`config.mk`:
```
export PLATFORM = asap7
export DESIGN_NAME = rv32_lsu_handshake
export DESIGN_NICKNAME = d
export VERILOG_FILES = /design/src/rtl/rv32_lsu_handshake.sv
export SDC_FILE = /design/constraint.sdc
export NUM_CORES = 1
export LEC_CHECK = 0
export BUFFER_PORTS_ARGS = -buffer_cell BUFx2_ASAP7_75t_R
export CORE_MARGIN = 1
export CORE_UTILIZATION = 48
export CORNER = BC
export CTS_CLUSTER_SIZE = 14
export DETAILED_ROUTE_END_ITERATION = 8
export GPL_ROUTABILITY_DRIVEN = 0
export PLACE_DENSITY = 0.79
export SLEW_MARGIN = 10
export SYNTH_ARGS = -nofsm -noshare
export SYNTH_HDL_FRONTEND = slang
export SYNTH_SLANG_ARGS = --single-unit
```
`constraint.sdc`:
```
# times in ps, capacitances in fF
create_clock -name i_clk -period 210 [get_ports i_clk]
set_clock_uncertainty 10 [all_clocks]
set_input_delay 21 -clock i_clk [delete_from_list [all_inputs] [get_ports i_clk]]
set_output_delay 21 -clock i_clk [all_outputs]
set_load 2 [all_outputs]
```
`src/rtl/rv32_lsu_handshake.sv`:
```
// rtl/rv32_lsu_handshake.sv - RV32I load/store unit on a valid/ready memory bus
// Decodes one request at a time; reports misaligned, illegal-funct3 and bus-timeout errors.
module rv32_lsu_handshake #(
  parameter int ADDR_W   = 32,
  parameter int MAX_WAIT = 15,
  parameter int CNT_W    = 8
) (
  input  logic              i_clk,
  input  logic              i_rst,
  input  logic              i_req_valid,
  output logic              o_req_ready,
  input  logic              i_req_store,
  input  logic [2:0]        i_req_funct3,
  input  logic [ADDR_W-1:0] i_req_addr,
  input  logic [31:0]       i_req_wdata,
  output logic              o_rsp_valid,
  output logic [31:0]       o_rsp_rdata,
  output logic [1:0]        o_rsp_err,
  output logic              o_mem_valid,
  input  logic              i_mem_ready,
  output logic [ADDR_W-1:0] o_mem_addr,
  output logic              o_mem_rEN,
  output logic [3:0]        o_mem_wMASK,
  output logic [31:0]       o_mem_wdata,
  input  logic [31:0]       i_mem_rdata
);

  typedef enum logic [1:0] {S_IDLE, S_BUS, S_RESP} state_t;

  localparam logic [CNT_W-1:0] MAX_CNT = CNT_W'(MAX_WAIT);

  state_t            r_state, w_next;
  logic              r_store;
  logic [2:0]        r_funct3;
  logic [ADDR_W-1:0] r_addr;
  logic [31:0]       r_wdata;
  logic [31:0]       r_rdata;
  logic [1:0]        r_err;
  logic [CNT_W-1:0]  r_cnt;

  logic              w_accept, w_illegal, w_misal, w_timeout;
  logic [15:0]       w_half;
  logic [7:0]        w_byte;
  logic [31:0]       w_load;
  logic [3:0]        w_mask;
  logic [31:0]       w_wdata;

  assign o_req_ready = (r_state == S_IDLE) && !i_rst;
  assign w_accept    = i_req_valid && o_req_ready;

  assign w_illegal = i_req_store ? (i_req_funct3 > 3'd2)
                                 : (i_req_funct3 == 3'b011 || i_req_funct3[2:1] == 2'b11);
  assign w_misal   = (i_req_funct3[1:0] == 2'b01 && i_req_addr[0]) ||
                     (i_req_funct3[1:0] == 2'b10 && i_req_addr[1:0] != 2'b00);
  assign w_timeout = (MAX_WAIT != 0) && (r_cnt == MAX_CNT);

  // Lane steering works from the registered address so bus outputs stay stable across waits
  assign w_half = r_addr[1] ? i_mem_rdata[31:16] : i_mem_rdata[15:0];
  assign w_byte = r_addr[0] ? w_half[15:8] : w_half[7:0];

  always_comb begin
    w_load = i_mem_rdata;
    case (r_funct3)
      3'b000:  w_load = {{24{w_byte[7]}}, w_byte};
      3'b001:  w_load = {{16{w_half[15]}}, w_half};
      3'b100:  w_load = {24'b0, w_byte};
      3'b101:  w_load = {16'b0, w_half};
      default: w_load = i_mem_rdata;
    endcase
  end

  always_comb begin
    w_mask  = 4'b1111;
    w_wdata = r_wdata;
    case (r_funct3[1:0])
      2'b00: begin
        w_mask  = 4'b0001 << r_addr[1:0];
        w_wdata = {4{r_wdata[7:0]}};
      end
      2'b01: begin
        w_mask  = r_addr[1] ? 4'b1100 : 4'b0011;
        w_wdata = {2{r_wdata[15:0]}};
      end
      default: begin
        w_mask  = 4'b1111;
        w_wdata = r_wdata;
      end
    endcase
  end

  assign o_mem_valid = (r_state == S_BUS);
  assign o_mem_rEN   = o_mem_valid && !r_store;
  assign o_mem_wMASK = (o_mem_valid && r_store) ? w_mask : 4'b0000;
  assign o_mem_addr  = {r_addr[ADDR_W-1:2], 2'b00};
  assign o_mem_wdata = w_wdata;
  assign o_rsp_valid = (r_state == S_RESP);
  assign o_rsp_rdata = r_rdata;
  assign o_rsp_err   = r_err;

  always_comb begin
    w_next = r_state;
    case (r_state)
      S_IDLE:  if (w_accept) w_next = (w_illegal || w_misal) ? S_RESP : S_BUS;
      S_BUS:   if (i_mem_ready || w_timeout) w_next = S_RESP;
      S_RESP:  w_next = S_IDLE;
      default: w_next = S_IDLE;
    endcase
  end

  always_ff @(posedge i_clk) begin
    if (i_rst) r_state <= S_IDLE;
    else       r_state <= w_next;
  end

  always_ff @(posedge i_clk) begin
    if (i_rst) begin
      r_store  <= 1'b0;
      r_funct3 <= 3'b000;
      r_addr   <= '0;
      r_wdata  <= 32'b0;
      r_rdata  <= 32'b0;
      r_err    <= 2'b00;
      r_cnt    <= '0;
    end else if (w_accept) begin
      r_store  <= i_req_store;
      r_funct3 <= i_req_funct3;
      r_addr   <= i_req_addr;
      r_wdata  <= i_req_wdata;
      r_rdata  <= 32'b0;
      r_cnt    <= '0;
      r_err    <= w_illegal ? 2'b11 : (w_misal ? 2'b01 : 2'b00);
    end else if (r_state == S_BUS) begin
      if (i_mem_ready) begin
        if (!r_store) r_rdata <= w_load;
        r_err <= 2'b00;
      end else if (w_timeout) begin
        r_err <= 2'b10;
      end else begin
        r_cnt <= r_cnt + 1'b1;
      end
    end
  end

endmodule

```
`asap7_excerpts/config.mk`:
```
# Excerpt of asap7/config.mk
# A value set with ?= is a default, which the design's own settings replace.
export DONT_USE_CELLS          = *x1p*_ASAP7* *xp*_ASAP7*
export DONT_USE_CELLS          += SDF* ICG*
export PLACE_DENSITY ?= 0.60
export MIN_ROUTING_LAYER       ?= M2
export MIN_CLK_ROUTING_LAYER   ?= M4
export MAX_ROUTING_LAYER       ?= M7
```
`asap7_excerpts/tech.lef`:
```
# Excerpt of asap7/lef/asap7_tech_1x_201209.lef
LAYER M2
  TYPE ROUTING ;
  DIRECTION HORIZONTAL ;
  WIDTH 0.018 ;
  PITCH 0.045 0.036 ;
END M2
LAYER M3
  TYPE ROUTING ;
  DIRECTION VERTICAL ;
  PITCH 0.036 ;
  WIDTH 0.018 ;
END M3
LAYER M4
  TYPE ROUTING ;
  DIRECTION HORIZONTAL ;
  PITCH 0.048 ;
  WIDTH 0.024 ;
END M4
LAYER M5
  TYPE ROUTING ;
  DIRECTION VERTICAL ;
  PITCH 0.048 ;
  WIDTH 0.024 ;
END M5
LAYER M6
  TYPE ROUTING ;
  DIRECTION HORIZONTAL ;
  PITCH 0.064 ;
  WIDTH 0.032 ;
END M6
LAYER M7
  TYPE ROUTING ;
  DIRECTION VERTICAL ;
  PITCH 0.064 ;
  WIDTH 0.032 ;
  TYPE ROUTING ;
  DIRECTION VERTICAL ;
END M7
# Excerpt of asap7/lef/asap7sc7p5t_28_R_1x_220121a.lef
SITE asap7sc7p5t
  CLASS CORE ;
  SIZE 0.054 BY 0.270 ;
END asap7sc7p5t
```
`asap7_excerpts/setRC.tcl`:
```
# Excerpt of asap7/setRC.tcl
# Resistance in kohm and capacitance in fF, per um of wire. Final timing uses extracted values instead.
set_layer_rc -layer M2 -resistance 4.62311E-02 -capacitance 1.84542E-01
set_layer_rc -layer M3 -resistance 3.63251E-02 -capacitance 1.53955E-01
set_layer_rc -layer M4 -resistance 2.03083E-02 -capacitance 1.89434E-01
set_layer_rc -layer M5 -resistance 1.93005E-02 -capacitance 1.71593E-01
set_layer_rc -layer M6 -resistance 1.18619E-02 -capacitance 1.76146E-01
set_layer_rc -layer M7 -resistance 1.25311E-02 -capacitance 1.47030E-01
set_wire_rc -signal -resistance 3.23151E-02 -capacitance 1.73323E-01
set_wire_rc -clock -resistance 5.13971E-02 -capacitance 1.44549E-01
```
`asap7_excerpts/cells.lib`:
```
/* Parts of the Liberty data used for synthesis and timing (excerpt, values as in the source). It
   holds, for a selection of cell families, the type with the most total area after synthesis (run
   1). Some cells of the worst setup path after synthesis (run 1) are included. Delay tables are
   given for some arcs of that path, cut to the rows and columns near its slews and loads. Further
   tables are examples, with their first few index points only. All files have the units and
   conditions of the first. Other cells, attributes and tables are omitted. */
/* asap7/lib/NLDM/asap7sc7p5t_AO_RVT_FF_nldm_211120.lib.gz */
library (asap7sc7p5t_AO_RVT_FF_nldm_211120) {
  delay_model : table_lookup;
  capacitive_load_unit (1,ff);
  leakage_power_unit : "1pW";
  time_unit : "1ps";
  voltage_unit : "1V";
  input_threshold_pct_fall : 50;
  input_threshold_pct_rise : 50;
  nom_temperature : 0;
  nom_voltage : 0.77;
  output_threshold_pct_fall : 50;
  output_threshold_pct_rise : 50;
  slew_lower_threshold_pct_fall : 10;
  slew_lower_threshold_pct_rise : 10;
  slew_upper_threshold_pct_fall : 90;
  slew_upper_threshold_pct_rise : 90;
  operating_conditions (PVT_0P77V_0C) {
    process : 1;
    temperature : 0;
    voltage : 0.77;
  }
  cell (AO21x1_ASAP7_75t_R) {
    area : 0.08748;
    leakage_power () {
      value : 82.0151;
    }
    pin (Y) {
      direction : output;
      function : "(A1 * A2) + (B)";
    }
    pin (A1) {
      direction : input;
      capacitance : 0.620008;
    }
    pin (A2) {
      direction : input;
      capacitance : 0.634173;
    }
    pin (B) {
      direction : input;
      capacitance : 0.634463;
    }
  }
}
/* asap7/lib/NLDM/asap7sc7p5t_INVBUF_RVT_FF_nldm_220122.lib.gz */
library (asap7sc7p5t_INVBUF_RVT_FF_nldm_211120) {
  cell (BUFx2_ASAP7_75t_R) {
    area : 0.0729;
    leakage_power () {
      value : 86.9786;
    }
    pin (Y) {
      direction : output;
      function : "A";
    }
    pin (A) {
      direction : input;
      capacitance : 0.577042;
    }
  }
}
/* asap7/lib/NLDM/asap7sc7p5t_OA_RVT_FF_nldm_211120.lib.gz */
library (asap7sc7p5t_OA_RVT_FF_nldm_211120) {
  power_lut_template (power_template_7x7_x1) {
    variable_1 : input_transition_time;
    variable_2 : total_output_net_capacitance;
  }
  cell (OA21x2_ASAP7_75t_R) {
    area : 0.10206;
    leakage_power () {
      value : 118.393;
    }
    pin (Y) {
      direction : output;
      function : "(A1 * B) + (A2 * B)";
      internal_power () {
        related_pin : "B";
        when : "(!A1 * A2)";
        rise_power (power_template_7x7_x1) {
          index_1 ("5, 10, 20");
          index_2 ("1.44, 2.88, 5.76");
          values ( \
            "0.2211, 0.231332, 0.242734", \
            "0.215092, 0.224645, 0.236653", \
            "0.210249, 0.217085, 0.221296" \
          );
        }
      }
    }
    pin (A1) {
      direction : input;
      capacitance : 0.618357;
    }
    pin (A2) {
      direction : input;
      capacitance : 0.64849;
    }
    pin (B) {
      direction : input;
      capacitance : 0.636321;
    }
  }
}
/* asap7/lib/NLDM/asap7sc7p5t_SIMPLE_RVT_FF_nldm_211120.lib.gz */
library (asap7sc7p5t_SIMPLE_RVT_FF_nldm_250407) {
  lu_table_template (delay_template_7x7) {
    variable_1 : input_net_transition;
    variable_2 : total_output_net_capacitance;
  }
  cell (AND2x2_ASAP7_75t_R) {
    area : 0.08748;
    pin (Y) {
      direction : output;
      function : "(A * B)";
      timing () {
        related_pin : "B";
        timing_sense : positive_unate;
        timing_type : combinational;
        cell_rise (delay_template_7x7) {
          index_1 ("5, 10");
          index_2 ("1.44, 2.88, 5.76");
          values ( \
            "14.5526, 17.064, 21.3821", \
            "16.0074, 18.5079, 22.8394" \
          );
        }
      }
    }
    pin (A) {
      direction : input;
      capacitance : 0.565527;
    }
    pin (B) {
      direction : input;
      capacitance : 0.577011;
    }
  }
  cell (OR3x1_ASAP7_75t_R) {
    area : 0.08748;
    pin (Y) {
      direction : output;
      function : "(A) + (B) + (C)";
      timing () {
        related_pin : "C";
        timing_sense : positive_unate;
        timing_type : combinational;
        cell_fall (delay_template_7x7) {
          index_1 ("20, 40");
          index_2 ("1.44, 2.88");
          values ( \
            "24.8895, 29.1497", \
            "27.5249, 31.9081" \
          );
        }
      }
    }
    pin (A) {
      direction : input;
      capacitance : 0.653695;
    }
    pin (B) {
      direction : input;
      capacitance : 0.613187;
    }
    pin (C) {
      direction : input;
      capacitance : 0.646268;
    }
  }
  cell (OR4x1_ASAP7_75t_R) {
    area : 0.10206;
    pin (Y) {
      direction : output;
      function : "(A) + (B) + (C) + (D)";
      timing () {
        related_pin : "C";
        timing_sense : positive_unate;
        timing_type : combinational;
        cell_fall (delay_template_7x7) {
          index_1 ("20, 40");
          index_2 ("2.88, 5.76");
          values ( \
            "35.2469, 43.1719", \
            "38.3894, 46.3987" \
          );
        }
      }
    }
    pin (A) {
      direction : input;
      capacitance : 0.65693;
    }
    pin (B) {
      direction : input;
      capacitance : 0.613645;
    }
    pin (C) {
      direction : input;
      capacitance : 0.612334;
    }
    pin (D) {
      direction : input;
      capacitance : 0.630443;
    }
  }
  cell (OR5x1_ASAP7_75t_R) {
    area : 0.11664;
    pin (Y) {
      direction : output;
      function : "(A) + (B) + (C) + (D) + (E)";
      timing () {
        related_pin : "E";
        timing_sense : positive_unate;
        timing_type : combinational;
        cell_fall (delay_template_7x7) {
          index_1 ("20, 40");
          index_2 ("1.44, 2.88, 5.76");
          values ( \
            "36.968, 42.1233, 50.6051", \
            "39.3605, 44.5211, 53.0345" \
          );
        }
      }
    }
    pin (A) {
      direction : input;
      capacitance : 0.56734;
    }
    pin (B) {
      direction : input;
      capacitance : 0.522478;
    }
    pin (C) {
      direction : input;
      capacitance : 0.520474;
    }
    pin (D) {
      direction : input;
      capacitance : 0.52088;
    }
    pin (E) {
      direction : input;
      capacitance : 0.561649;
    }
  }
  cell (XOR2x2_ASAP7_75t_R) {
    area : 0.16038;
    pin (Y) {
      direction : output;
      function : "(A * !B) + (!A * B)";
      timing () {
        related_pin : "B";
        timing_sense : non_unate;
        timing_type : combinational;
        cell_rise (delay_template_7x7) {
          index_1 ("10, 20");
          index_2 ("1.44, 2.88");
          values ( \
            "25.3921, 28.0178", \
            "28.3523, 30.9757" \
          );
        }
      }
    }
    pin (A) {
      direction : input;
      capacitance : 0.995826;
    }
    pin (B) {
      direction : input;
      capacitance : 1.08174;
    }
  }
}
/* asap7/lib/NLDM/asap7sc7p5t_SEQ_RVT_FF_nldm_220123.lib */
library (asap7sc7p5t_SEQ_RVT_FF_nldm_220123) {
  lu_table_template (delay_template_7x7) {
    variable_1 : input_net_transition;
    variable_2 : total_output_net_capacitance;
  }
  power_lut_template (passive_power_template_7x1) {
    variable_1 : input_transition_time;
  }
  cell (DFFHQNx1_ASAP7_75t_R) {
    area : 0.2916;
    leakage_power () {
      value : 150.698;
    }
    pin (QN) {
      direction : output;
      function : "IQN";
      timing () {
        related_pin : "CLK";
        timing_sense : non_unate;
        timing_type : rising_edge;
        cell_fall (delay_template_7x7) {
          index_1 ("5, 10");
          index_2 ("2.88, 5.76");
          values ( \
            "41.5655, 50.4255", \
            "43.095, 51.954" \
          );
        }
      }
    }
    pin (CLK) {
      direction : input;
      capacitance : 0.52201;
      internal_power () {
        when : "(!D * !QN)";
        fall_power (passive_power_template_7x1) {
          index_1 ("5, 10, 20");
          values ( \
            "0.729938, 0.724046, 0.718802" \
          );
        }
      }
    }
    pin (D) {
      direction : input;
      capacitance : 0.62135;
    }
    ff (IQN,IQNN) {
      clocked_on : "CLK";
      next_state : "!D";
    }
  }
}
```
* After elaboration in Yosys (flattened, before gate mapping)
Cells that the tools add are included.
Storage, ports and cells: register bits 112, latch bits 0, memory bits (writable) 0, bits in read-only memories 0, input port bits 104, output and inout port bits 106, word-level logic and storage cells 68, memories kept 0
Operators by class: add/subtract/negate cells 1, multipliers 0, div/mod/pow operators 0, order comparisons 1, equality and inequality tests 13, shifts and indexed selects 1, muxes and demuxes 18, bitwise operators 3, reduce and logical (&&, ||, !) cells 23
Operators by type and width (count):
- $pmux 32 s4 | 1
- $pmux 32 s2 | 1
- $mux 16 | 1
- $mux 2 | 8
- $add 8x1->8 const B | 1
- $eq 8x4->1 const B | 1
- $mux 4 | 2
- $mux 8 | 1
- $pmux 4 s2 | 1
- $eq 2x1->1 const B | 3
- $eq 2x2->1 const B | 3
- $eq 3x3->1 const B | 2
- $logic_and 1x1->1 | 6
- $reduce_and 3->1 | 2
- $logic_not 2->1 | 2
- $logic_or 1x1->1 | 4
- $pmux 2 s2 | 1
- $reduce_and 2->1 | 2
- $reduce_bool 2->1 | 2
- $shl 1x2->4 const A | 1
- $eq 3x1->1 const B | 1
- $eq 3x2->1 const B | 1
- $gt 3x2->1 const B | 1
- $logic_not 3->1 | 1
- 7 further kinds | 11

* Depth between registers and ports, before layout
Gate-level depths: netlist (run 1).
word-level depth 7, gate-level depth with buffers 9, depth with buffers taken out 6

* Least setup slack after synthesis (run 1)
No wires, ideal clock.
path kind register to register, from reg r_cnt[2], to reg r_cnt[7], library setup time 15.0 ps, data arrival time 188.0 ps, required time 185.0 ps, path slack -3.0 ps, stages on the path, launching flop included 6, path buffers 0, clock period less this slack 213.0 ps, cells stage by stage DFFHQNx1 -> OR4x1 -> OR5x1 -> OR3x1 -> XOR2x2 -> AND2x2
On the way: word-level cells in the longest chain between the ends 3, elaborated cells between the ends (all ways) 4, classes of those cells add/sub (1); eq/ne (1); bitwise (1); reduce/logical (1)
RTL lines:
- start: declaration | RTL line 39 | logic [CNT_W-1:0] r_cnt;
- start signal: assignment | RTL line 139 | r_cnt <= r_cnt + 1'b1;
- parallel branches: the longest is 3 deep, another holds $add 8x1->8
Several ways; the timed one is not identified. A chain may end at the register's enable or synchronous reset.

* Final worst setup path (run 1)
from reg r_funct3[0], to out o_mem_wdata[13]
On the way: word-level cells in the longest chain between the ends 2, elaborated cells between the ends (all ways) 3, classes of those cells eq/ne (1); mux (1); reduce/logical (1)
RTL lines:
- start: declaration | RTL line 34 | logic [2:0] r_funct3;
- start signal: assignment | RTL line 126 | r_funct3 <= i_req_funct3;
- $eq 2x1->1 / $logic_not 2->1 (equally long branches) | RTL line 75 | case (r_funct3[1:0])
- $pmux 32 s2 (*) | RTL line 75
- end: declaration | RTL line 24 | output logic [31:0] o_mem_wdata,
Every way passes the cells marked *; elsewhere a longest branch is shown, timed or not.

* The excerpt's cells in the synthesized netlist (run 1)
Instances and area:
- DFFHQNx1 | count 112, area 32.659 µm²
- OA21x2 | count 80, area 8.165 µm²
- AO21x1 | count 90, area 7.873 µm²
- BUFx2 | count 77, area 5.613 µm²
- OR3x1 | count 18, area 1.575 µm²
- AND2x2 | count 11, area 0.962 µm²
- XOR2x2 | count 2, area 0.321 µm²
- OR5x1 | count 2, area 0.233 µm²
- OR4x1 | count 2, area 0.204 µm²
- types not in the excerpt (23) | count 300, area 26.550 µm²
- total | count 694, area 84.156 µm²

* Slew, load and delay along the worst setup path after synthesis (run 1)
No wires, ideal clock.
Launch: path kind register to register, launch clock arrival 0.0 ps
Arc by arc:
- DFFHQNx1 | timing arc CLK->QN, transitions rise->fall, slew at the input 0.0 ps, fanout 4, load capacitance 3.46 fF, cell delay 41.8 ps, output arrival 41.8 ps
- OR4x1 | timing arc C->Y, transitions fall->fall, slew at the input 27.4 ps, fanout 4, load capacitance 3.76 fF, cell delay 38.8 ps, output arrival 80.7 ps
- OR5x1 | timing arc E->Y, transitions fall->fall, slew at the input 25.0 ps, fanout 4, load capacitance 2.90 fF, cell delay 42.8 ps, output arrival 123.4 ps
- OR3x1 | timing arc C->Y, transitions fall->fall, slew at the input 22.8 ps, fanout 2, load capacitance 1.71 fF, cell delay 26.1 ps, output arrival 149.5 ps
- XOR2x2 | timing arc B->Y, transitions fall->rise, slew at the input 13.7 ps, fanout 1, load capacitance 0.58 fF, cell delay 24.9 ps, output arrival 174.4 ps
- AND2x2 | timing arc B->Y, transitions rise->rise, slew at the input 6.6 ps, fanout 1, load capacitance 0.62 fF, cell delay 13.6 ps, output arrival 188.0 ps
End of the path: data arrival time 188.0 ps, required time 185.0 ps, path slack -3.0 ps

==> results_tabular.tex, run 1 <==
\begin{tabular}{lr}
\hline
Metric & Value \\
\hline
\multicolumn{2}{l}{\textbf{Layout}} \\
\quad Final net count & between 1000 and 1500 \\
\quad Layout-stage area growth over the synthesis result & 48.1\% \\
\quad Cell area after layout & approximately 120 sq um \\
\quad Fill cells & approximately 740 \\
\quad Ratio of cells with drive above 1 in the final layout & about 61\% \\
\quad Final cell utilization of the core & approximately three quarters \\
\quad Count of inserted antenna diode cells & 0 \\
\multicolumn{2}{l}{\textbf{GRT}} \\
\quad Final global-route overflow total & 0 \\
\quad Via count of the first global-routing pass & between 7000 and 8000 \\
\quad Tot GR Track Use & 12.3\% \\
\quad First-pass GRT wire length & 3650 microns \\
\quad Pin count of the biggest net entering global routing & 70 \\
\multicolumn{2}{l}{\textbf{Synth}} \\
\quad Most frequently used cell type in the post-synthesis netlist & DFFHQNx1 \\
\quad Part of the Yosys area used for sequential elements & 38.8\% \\
\quad Cell types with the largest area share after synthesis & DFFHQNx1 39\%, OA21x2 9.7\%, AO21x1 9.4\% \\
\quad Commonest cells in the netlist & 112 x DFFHQNx1, 102 x INVx1, 90 x AO21x1, 80 x OA21x2, 77 x BUFx2 \\
\quad Post-synthesis register bit count & roughly 110 \\
\quad Number of warnings reported in the yosys synthesis log & 1 \\
\quad Cell area after synthesis & between 80 and 90 sq um \\
\quad Mean cell area of the mapped netlist & 0.121 sq um \\
\quad Number of instances in the synthesized netlist & just under 700 \\
\quad Distinct cell type count after synthesis & 32 \\
\quad Async set-or-reset flop fraction in the synthesized netlist & 0\% \\
\quad Cell accounting for the most synthesized area & DFFHQNx1 \\
\quad Fraction of synthesized cell area taken by the top area cell type & about two fifths \\
\quad Main synth FF type & DFFHQNx1 \\
\multicolumn{2}{l}{\textbf{Timing}} \\
\quad Hold Violations, Final & 0 \\
\quad Hold Worst Slack & around 1.1 ps \\
\quad Final max-slew violation count & 0 \\
\quad Worst relative slew slack & about two thirds \\
\quad Setup slack after layout & -16.2 ps \\
\quad Number of setup violations in the final report & 26 \\
\quad Accumulated negative setup slack & -282 ps \\
\quad Ratio of final minimum period to clock period & 108\% \\
\quad Actual transition at the worst max-transition pin & 106 ps \\
\quad Setup repair after global routing missed its margin & yes \\
\quad Tmin final & between 200 and 250 ps \\
\quad Upper clock frequency limit & roughly 4400 MHz \\
\multicolumn{2}{l}{\textbf{Setup path}} \\
\quad Kind of critical path & reg2out \\
\quad Worst-path cell chain & BUFx6f > NAND2x2 > BUFx6f > NAND2x1 > OA21x2 > BUFx3 \\
\quad Cell depth of the worst setup path & 6 \\
\quad Crit path max fanout & 6 \\
\quad R2R depth & 7 \\
\quad Critical path endpoint category & output pin \\
\quad Slowest cell on crit path & DFFHQNx2 \\
\quad WP buf/inv & 3 \\
\quad Arrival time worst endpoint & a little under 200 ps \\
\quad Data required, critical path & between 150 and 200 ps \\
\quad Worst path top cell family by delay & flip-flops \\
\quad Cell repeated most along the worst path & BUFx6f \\
\quad Slowest cell delay on critical path & roughly 55 ps \\
\quad Kind of launch point of the worst setup path & register \\
\multicolumn{2}{l}{\textbf{Power and ir drop}} \\
\quad Proportion of total power due to net switching & a little under a third \\
\quad Clk network pwr share & between 20\% and 30\% \\
\quad Total power density per cell area & about 18000 mW/mm\^{}2 \\
\quad Leakage power total & 78.6 nW \\
\quad Fraction of power consumed by combinational cells & 35.4\% \\
\quad Switching power of the nets & between 700 and 800 uW \\
\quad Internal cell power & between 1.5 and 2 mW \\
\quad Sequential share of power & between 40\% and 50\% \\
\quad Max VDD drop & between 7 and 8 mV \\
\multicolumn{2}{l}{\textbf{Clocking}} \\
\quad Post-CTS clock slew at the launch and capture registers of the worst setup and hold paths & between 20 and 30 ps \\
\quad Clock Tree Buf Depth & 2 \\
\quad Clk sink count & around 110 \\
\quad CTS HTree Levels & 3 \\
\quad CTS tree & done \\
\quad Later-pin clock latency in the skew report & roughly 50 ps \\
\quad Master cell of the clock root buffer & BUFx4 \\
\quad TritonCTS Buffers & 9 \\
\multicolumn{2}{l}{\textbf{Hold path}} \\
\quad Min-Delay Path Class & in2reg \\
\quad Number of cells on the worst hold path & 5 \\
\multicolumn{2}{l}{\textbf{Outcome}} \\
\quad Result of the run & finished, violations left \\
\quad Failing checks & negative setup slack \\
\multicolumn{2}{l}{\textbf{Floorplanning}} \\
\quad IO Pins & 210 \\
\quad Core Box Area & 171 sq um \\
\quad Effective utilization at floorplan & between 40\% and 50\% \\
\quad Row cnt & 48 \\
\quad Area of the die & between 200 and 250 sq um \\
\quad Vertical extent of the die & roughly 15 microns \\
\quad Die Width & 15.2 microns \\
\multicolumn{2}{l}{\textbf{Detailed routing}} \\
\quad Drt pass-1 iters & 4 \\
\quad Count of vias placed by the detailed router & a little over 8000 \\
\quad Violation count after the first detailed-routing iteration & between 200 and 250 \\
\quad WL final & 2530 microns \\
\quad Wirelength per Cell & between 2 and 2.5 microns \\
\quad Number of vias per cell & around 6.5 \\
\quad Post-detailed-route DRC marker count & 0 \\
\quad Number of nets still failing antenna checks after routing & 0 \\
\multicolumn{2}{l}{\textbf{Placement}} \\
\quad DP Area & approximately 98 sq um \\
\quad Total of buffers placed on input and output ports & between 200 and 250 \\
\quad HPWL after detailed placement & roughly 1500 microns \\
\quad Pre-CTS WS & 9.48 ps \\
\multicolumn{2}{l}{\textbf{Run}} \\
\quad Maxcap violations & 0 \\
\hline
\end{tabular}
[flip-flops by register name, summed over array words and instances (netlist names)]
register / flops
o_rsp_err: 2
o_rsp_rdata: 32
r_addr: 32
r_cnt: 8
r_funct3: 3
r_state: 2
r_store: 1
r_wdata: 32
[per-stage QoR]
step                cells  power, mW
floorplan             695       1.41
global placement      940       1.55
detailed placement    940       1.55
CTS                  1171       2.20
global route         1255       2.32
finish               1255       2.27
[layer usage]
metal / global-route usage (%) / vias up / wire (microns)
M1: - / 3213 / -
M2: 24.8 / 4138 / 808
M3: 25.4 / 700 / 1250
M4: 5.99 / 135 / 356
M5: 4.02 / 0 / 119
M6: 0 / 0 / 0
M7: 0 / - / 0
[repair_timing]
item                       CTS  global route
setup endpoints to repair   24            79
pin swaps                    6             8
hold buffers               197            77
hold endpoints to repair   104            43
gates cloned                 5             3
resized for setup           37            15
setup buffers               14             4
[cell usage in the layout (no fill, tap or decap), types with 17 or more instances in the layout]
master / count
AO21x1: 90
NAND2x1: 45
AOI221x1: 17
OR2x2: 19
DFFHQNx1: 108
BUFx2: 464
OR3x1: 18
AND3x1: 25
BUFx3: 57
INVx1: 99
OA21x2: 80
OA211x2: 21
[worst register-to-register path, stage delays in order, from the launching register on]
cell and delay, ps:
DFFHQNx2 45, BUFx3 19, AND3x2 30, NAND2x2 9, BUFx10 25, AND3x1 39, AO21x1 17, BUFx2 13
[kinds of logic after synthesis]
kind of cell	share of synthesized area (%)
buffers and inverters	13.7
AO/OA/AOI/OAI	31.0
flip-flops	38.8
XOR/XNOR	0.381
other	0.0520
AND/OR/NAND/NOR	16.1
[area by class of cell]
class | count | area [sq um] | area share, %
tie | 2 | 0.0875 | 0.0702
clock buffer | 11 | 1.59 | 1.27
tap | 96 | 2.80 | 2.25
multi-input combinational | 389 | 40.5 | 32.5
inverter | 104 | 4.64 | 3.72
timing repair buffer | 536 | 41.1 | 32.9
sequential | 112 | 32.7 | 26.2
clock inverter | 5 | 1.24 | 0.994
[power groups by stage]
stage / logic, mW / clock network (mW) / registers, mW
CTS: 0.741 / 0.537 / 0.925
global route: 0.829 / 0.559 / 0.932
floorplan: 0.460 / 0 / 0.952
detailed placement: 0.597 / 0 / 0.955
global placement: 0.597 / 0 / 0.954
finish: 0.802 / 0.537 / 0.929
[path summary, 6_finish.rpt]
path / start / slack (ps) / endpoint
max reg2reg: r_state[1] / 4 / r_wdata[25]
min reg2reg: o_rsp_rdata[18] / 34 / o_rsp_rdata[18]
max: r_funct3[0] / -16 / o_mem_wdata[13]
min: i_mem_rdata[18] / 1 / o_rsp_rdata[18]
Power figures use the tool's default switching activity.
==> run 2: changes to the inputs <==
- CORE_UTILIZATION: 48 -> 45
- PLACE_DENSITY: 0.79 -> 0.75
- SLEW_MARGIN: 10 -> 20
==> run 2 against run 1 <==
Net effect:
- the flow still finishes with violations (negative setup slack)
- sequential share of layout area up 0.084 points
- total power up 0.51%
- sequential power about the same
- final area is 0.36% lower
- count of clock-buffer cells in the layout is the same
- combinational power shrank 2%
- global-route usage is 1.4 points lower
- register-to-register slack lost 3 ps
- cell count down 0.40%
- setup slack got worse by 4.1 ps
- non-clock buffer count fell by 8
- critical endpoint is now o_mem_wdata[11]
- largest power group unchanged
- highest routed layer unchanged
==> results_tabular.tex, run 2 (synthesized netlist as in run 1, its figures left out) <==
\begin{tabular}{lr}
\hline
Metric & Value \\
\hline
\multicolumn{2}{l}{\textbf{Clocking}} \\
\quad Later-pin clock latency in the skew report & between 50 and 60 ps \\
\quad CTS tree & done \\
\quad Clk sink count & about 110 \\
\quad Post-CTS clock slew at the launch and capture registers of the worst setup and hold paths & approximately 27 ps \\
\quad TritonCTS Buffers & 9 \\
\quad CTS HTree Levels & 3 \\
\quad Clock Tree Buf Depth & 2 \\
\quad Master cell of the clock root buffer & BUFx4 \\
\multicolumn{2}{l}{\textbf{Placement}} \\
\quad Total of buffers placed on input and output ports & slightly above 200 \\
\quad DP Area & 98.5 sq um \\
\quad HPWL after detailed placement & 1480 microns \\
\multicolumn{2}{l}{\textbf{Timing}} \\
\quad Hold Violations, Final & 0 \\
\quad Hold Worst Slack & approximately 1 ps \\
\quad Actual transition at the worst max-transition pin & slightly above 90 ps \\
\quad Setup repair after global routing missed its margin & yes \\
\quad Upper clock frequency limit & $\sim$4300 MHz \\
\quad Setup slack after layout & -20.3 ps \\
\quad Final max-slew violation count & 0 \\
\quad Number of setup violations in the final report & 26 \\
\quad Tmin final & $\sim$230 ps \\
\quad Accumulated negative setup slack & -322 ps \\
\quad Ratio of final minimum period to clock period & 110\% \\
\quad Worst relative slew slack & 70.8\% \\
\multicolumn{2}{l}{\textbf{Detailed routing}} \\
\quad Violation count after the first detailed-routing iteration & approximately 160 \\
\quad Wirelength per Cell & between 1.5 and 2 microns \\
\quad Post-detailed-route DRC marker count & 0 \\
\quad Drt pass-1 iters & 4 \\
\quad Number of nets still failing antenna checks after routing & 0 \\
\quad Number of vias per cell & approximately 6.5 \\
\quad WL final & around 2400 microns \\
\quad Count of vias placed by the detailed router & around 8200 \\
\multicolumn{2}{l}{\textbf{Layout}} \\
\quad Count of inserted antenna diode cells & 0 \\
\quad Cell area after layout & around 120 sq um \\
\quad Most used cells in the layout excluding fill and tap cells & 463 x BUFx2, 109 x DFFHQNx1, 100 x INVx1 \\
\quad Most common library cell in the layout ignoring fill and taps & BUFx2 \\
\quad Final cell utilization of the core & approximately 68\% \\
\quad Layout-stage area growth over the synthesis result & 47.6\% \\
\quad Ratio of cells with drive above 1 in the final layout & 60.2\% \\
\quad Final net count & roughly 1200 \\
\multicolumn{2}{l}{\textbf{GRT}} \\
\quad Tot GR Track Use & approximately 11\% \\
\quad Via count of the first global-routing pass & about 7300 \\
\quad Final global-route overflow total & 0 \\
\quad First-pass GRT wire length & between 3000 and 4000 microns \\
\quad Pin count of the biggest net entering global routing & 72 \\
\multicolumn{2}{l}{\textbf{Floorplanning}} \\
\quad Effective utilization at floorplan & between 40\% and 50\% \\
\quad Row cnt & 50 \\
\quad IO Pins & 210 \\
\quad Area of the die & around 250 sq um \\
\quad Vertical extent of the die & between 15 and 20 microns \\
\quad Die Width & 15.7 microns \\
\quad Core Box Area & around 180 sq um \\
\multicolumn{2}{l}{\textbf{Setup path}} \\
\quad Slowest cell on crit path & DFFHQNx2 \\
\quad Slowest cell delay on critical path & between 50 and 60 ps \\
\quad Worst path top cell family by delay & buffers and inverters \\
\quad Crit path max fanout & 8 \\
\quad Arrival time worst endpoint & $\sim$200 ps \\
\quad Kind of launch point of the worst setup path & register \\
\quad Worst-path cell chain & BUFx6f > NAND2x2 > BUFx3 > NAND2x1 > OA21x2 > BUFx2 \\
\quad Critical path endpoint category & output pin \\
\quad Data required, critical path & about 180 ps \\
\quad Kind of critical path & reg2out \\
\quad WP buf/inv & 3 \\
\multicolumn{2}{l}{\textbf{Run}} \\
\quad Maxcap violations & 0 \\
\multicolumn{2}{l}{\textbf{Power and ir drop}} \\
\quad Leakage power total & roughly 78 nW \\
\quad Total power density per cell area & around 18000 mW/mm\^{}2 \\
\quad Total power of the final layout & roughly 2.3 mW \\
\quad Max VDD drop & just under 7 mV \\
\multicolumn{2}{l}{\textbf{Hold path}} \\
\quad Min-Delay Path Class & in2reg \\
\multicolumn{2}{l}{\textbf{Outcome}} \\
\quad Result of the run & finished, violations left \\
\quad Failing checks & negative setup slack \\
\hline
\end{tabular}
==> run 2: timing repair <==
action,4_1_cts,5_1_grt
gates cloned,2,3
setup endpoints to repair,28,94
resized for setup,25,23
setup buffers,11,2
hold buffers,195,77
pin swaps,6,4
hold endpoints to repair,104,58
==> run 2: cell type report <==
type	instances	area [sq um]
fillers	862	59.5
repair buffers	528	40.7
multi-input cells	388	40.2
flip-flops and latches	112	32.7
inverters	104	4.62
well taps	100	2.92
clock buffers	11	1.79
clock inverters	5	1.22
tie cells	2	0.0875
==> run 2: worst paths after layout <==
path	start	end	depth (start not counted)	slack [ps]
worst max-delay path	r_funct3[1]	o_mem_wdata[11]	6	-20
worst min-delay path	i_mem_rdata[23]	o_rsp_rdata[23]	5	1
worst max register to register	r_state[1]	r_funct3[0]	7	1
worst min register to register	o_rsp_rdata[20]	o_rsp_rdata[20]	1	34
==> run 2: per-stage QoR <==
stage / worst slack [ps] / std cells
floorplan: 1.95 / 695
global placement: 10.1 / 944
detailed placement: 9.20 / 944
CTS: -16.4 / 1168
global route: -26.5 / 1250
finish: -20.3 / 1250
==> run 2: routing by layer <==
layer	track usage [%]	up-vias	share of wire, %	routed length (microns)
M3	21.8	637	49	1190
M2	23.6	4212	33	798
M6	0	0	0	0
M5	3.13	0	4.1	100
M7	0	-	0	0
M4	4.94	112	14	333
M1	-	3193	-	-
==> run 2: power by group <==
group / switching (mW) / internal, mW / total [mW]
sequential: 0.0364 / 0.891 / 0.928
combinational: 0.345 / 0.439 / 0.783
clock: 0.313 / 0.256 / 0.569
==> run 2: worst min-delay path, stage by stage <==
cell and delay, ps:
BUFx2 10, BUFx2 14, BUFx2 14, NAND2x1 7, AOI221x1 10
==> run 3: changes to the inputs <==
- PLACE_DENSITY: 0.75 -> 0.7
- clock period: 210 -> 280 ps (I/O delays scaled with it)
==> run 3 against run 2 <==
Net effect:
- the run now ends clean
- register-to-register slack gained 45 ps
- critical path type unchanged
- first-iteration DRC count grew 27%
- combinational power shrank 32%
- worst hold slack gained 0.62 ps
==> results_tabular.tex, run 3 (synthesized netlist as in run 1, its figures left out) <==
\begin{tabular}{lr}
\hline
Metric & Value \\
\hline
\multicolumn{2}{l}{\textbf{Detailed routing}} \\
\quad Number of vias per cell & between 6 and 7 \\
\quad Count of vias placed by the detailed router & roughly 7800 \\
\quad Number of nets still failing antenna checks after routing & 0 \\
\quad Post-detailed-route DRC marker count & 0 \\
\quad Violation count after the first detailed-routing iteration & a little under 200 \\
\quad Wirelength per Cell & slightly below 2 microns \\
\quad WL final & 2270 microns \\
\quad Drt pass-1 iters & 4 \\
\multicolumn{2}{l}{\textbf{Layout}} \\
\quad Cell Count, Final, Fillers Out & approximately 1200 \\
\quad Count of inserted antenna diode cells & 0 \\
\quad Cell area after layout & 117 sq um \\
\quad Most used cells in the layout excluding fill and tap cells & 444 x BUFx2, 111 x DFFHQNx1, 102 x INVx1 \\
\quad Fill cells & a little over 900 \\
\quad Most common library cell in the layout ignoring fill and taps & BUFx2 \\
\quad Ratio of cells with drive above 1 in the final layout & between 50\% and 60\% \\
\quad Final net count & 1177 \\
\quad Layout-stage area growth over the synthesis result & 38.7\% \\
\multicolumn{2}{l}{\textbf{Timing}} \\
\quad Upper clock frequency limit & around 3700 MHz \\
\quad Tmin final & 268 ps \\
\quad Number of setup violations in the final report & 0 \\
\quad Setup repair after global routing missed its margin & no \\
\quad Final max-slew violation count & 0 \\
\quad Ratio of final minimum period to clock period & 95.7\% \\
\quad Hold Worst Slack & 1.62 ps \\
\quad Actual transition at the worst max-transition pin & about 190 ps \\
\quad Worst relative slew slack & approximately two fifths \\
\quad Accumulated negative setup slack & 0 ps \\
\quad Hold Violations, Final & 0 \\
\multicolumn{2}{l}{\textbf{Clocking}} \\
\quad Later-pin clock latency in the skew report & 54 ps \\
\quad Master cell of the clock root buffer & BUFx4 \\
\quad Clock Tree Buf Depth & 2 \\
\quad Post-CTS setup buffer count & 0 \\
\quad Post-CTS clock slew at the launch and capture registers of the worst setup and hold paths & approximately 30 ps \\
\quad Clk sink count & about 110 \\
\quad CTS tree & done \\
\quad CTS HTree Levels & 3 \\
\quad TritonCTS Buffers & 9 \\
\multicolumn{2}{l}{\textbf{Placement}} \\
\quad Placed cells & around 930 \\
\quad HPWL after detailed placement & 1500 microns \\
\quad Total of buffers placed on input and output ports & 207 \\
\quad DP Area & just under 100 sq um \\
\multicolumn{2}{l}{\textbf{Floorplanning}} \\
\quad IO Pins & 210 \\
\quad Effective utilization at floorplan & 45.8\% \\
\quad Vertical extent of the die & 15.7 microns \\
\quad Area of the die & 246 sq um \\
\quad Core Box Area & between 150 and 200 sq um \\
\quad Die Width & 15.7 microns \\
\quad Row cnt & 50 \\
\multicolumn{2}{l}{\textbf{Setup path}} \\
\quad Crit path max fanout & 10 \\
\quad Endpoint of the most critical register-to-register path & r\_wdata[1] \\
\quad Launch instance of the worst register-to-register path & r\_state[1] \\
\quad Kind of launch point of the worst setup path & register \\
\quad Slowest cell on crit path & DFFHQNx1 \\
\quad R2R depth & 5 \\
\quad Worst-path cell chain & INVx1 > AND2x2 > OA21x2 > NOR2x1 > BUFx2 \\
\quad Slowest cell delay on critical path & 60 ps \\
\quad Arrival time worst endpoint & around 230 ps \\
\quad Data required, critical path & 242 ps \\
\quad Flop-to-flop setup slack & approximately 46 ps \\
\quad Kind of critical path & reg2out \\
\quad Critical path endpoint category & output pin \\
\multicolumn{2}{l}{\textbf{GRT}} \\
\quad Pin count of the biggest net entering global routing & approximately 70 \\
\quad First-pass GRT wire length & $\sim$3500 microns \\
\quad Final global-route overflow total & 0 \\
\quad Via count of the first global-routing pass & 7446 \\
\quad Tot GR Track Use & between 10\% and 20\% \\
\multicolumn{2}{l}{\textbf{Hold path}} \\
\quad Number of cells on the worst hold path & 4 \\
\quad Hold Path End & r\_state[0] \\
\quad Start point of the worst hold path & i\_rst \\
\quad Min-Delay Path Class & in2reg \\
\multicolumn{2}{l}{\textbf{Outcome}} \\
\quad Result of the run & complete, no violations \\
\multicolumn{2}{l}{\textbf{Power and ir drop}} \\
\quad Total power density per cell area & $\sim$14000 mW/mm\^{}2 \\
\quad Max VDD drop & between 6 and 7 mV \\
\quad Leakage power total & 69.1 nW \\
\quad Total power of the final layout & 1.59 mW \\
\multicolumn{2}{l}{\textbf{Run}} \\
\quad Maxcap violations & 0 \\
\hline
\end{tabular}
## run 3: cell count changes in the layout (fill, tap and decap cells not counted), moves of 3 or more
cell    delta
BUFx2     -19
BUFx3     -35
BUFx4f     -3
BUFx6f    -13
## run 3: layout make-up
cell class	count	area [sq um]	share of cell area, %
Clock buffer	9	0.919	0.787
Clock inverter	7	1.98	1.70
Inverter	104	4.59	3.93
Multi-Input combinational cell	388	40.0	34.3
Sequential cell	112	32.7	28.0
Tap cell	100	2.92	2.50
Tie cell	2	0.0875	0.0749
Timing Repair Buffer	456	33.5	28.7
## run 3: worst max path at each step
stage / slack, ps / start / endpoint
after floorplan: 62 / r_funct3[0] / o_mem_wdata[14]
after global placement: 55 / i_rst / o_rsp_rdata[11]
after detailed placement: 54 / i_rst / o_rsp_rdata[15]
after CTS: 13 / r_addr[0] / o_mem_wMASK[0]
after global routing: 2 / r_addr[0] / o_mem_wMASK[0]
final: 12 / r_addr[0] / o_mem_wMASK[0]
## run 3: critical path: cells and delay by family, from the launching register on
kind	cells	cell delay [ps]
AO/OA/AOI/OAI	1	24
buffers and inverters	2	51
flip-flops	1	60
AND/OR/NAND/NOR	2	40
## run 3: what timing repair did
action / in CTS / in global routing
hold endpoints to repair: 94 / 31
endpoints found under the setup margin: 8 / 0
hold buffers: 190 / 47
gates resized for setup: 2 / 0
## run 3: power by group
part / total, mW / internal, mW / leakage [nW] / switching [mW]
clock: 0.361 / 0.110 / 1.50 / 0.251
sequential: 0.699 / 0.668 / 18.1 / 0.0304
combinational: 0.533 / 0.294 / 49.5 / 0.240
## run 3: routing by layer
metal | track usage, % | up-vias | wire length, microns
M1 | - | 3049 | -
M2 | 22.5 | 4034 | 763
M3 | 22.0 | 563 | 1120
M4 | 4.75 | 117 | 282
M5 | 3.47 | 0 | 102
M6 | 0 | 0 | 0
M7 | 0 | - | 0
## run 3: through the flow
| step | utilization, % | setup slack (ps) |
|---|---|---|
| 3_5_place_dp | 52.5 | 53.5 |
| 5_1_grt | 63.5 | 1.56 |
| 3_3_place_gp | 52.5 | 55.4 |
| 6_report | 63.5 | 12.2 |
| 2_1_floorplan | - | 61.8 |
| 4_1_cts | 61.7 | 12.7 |
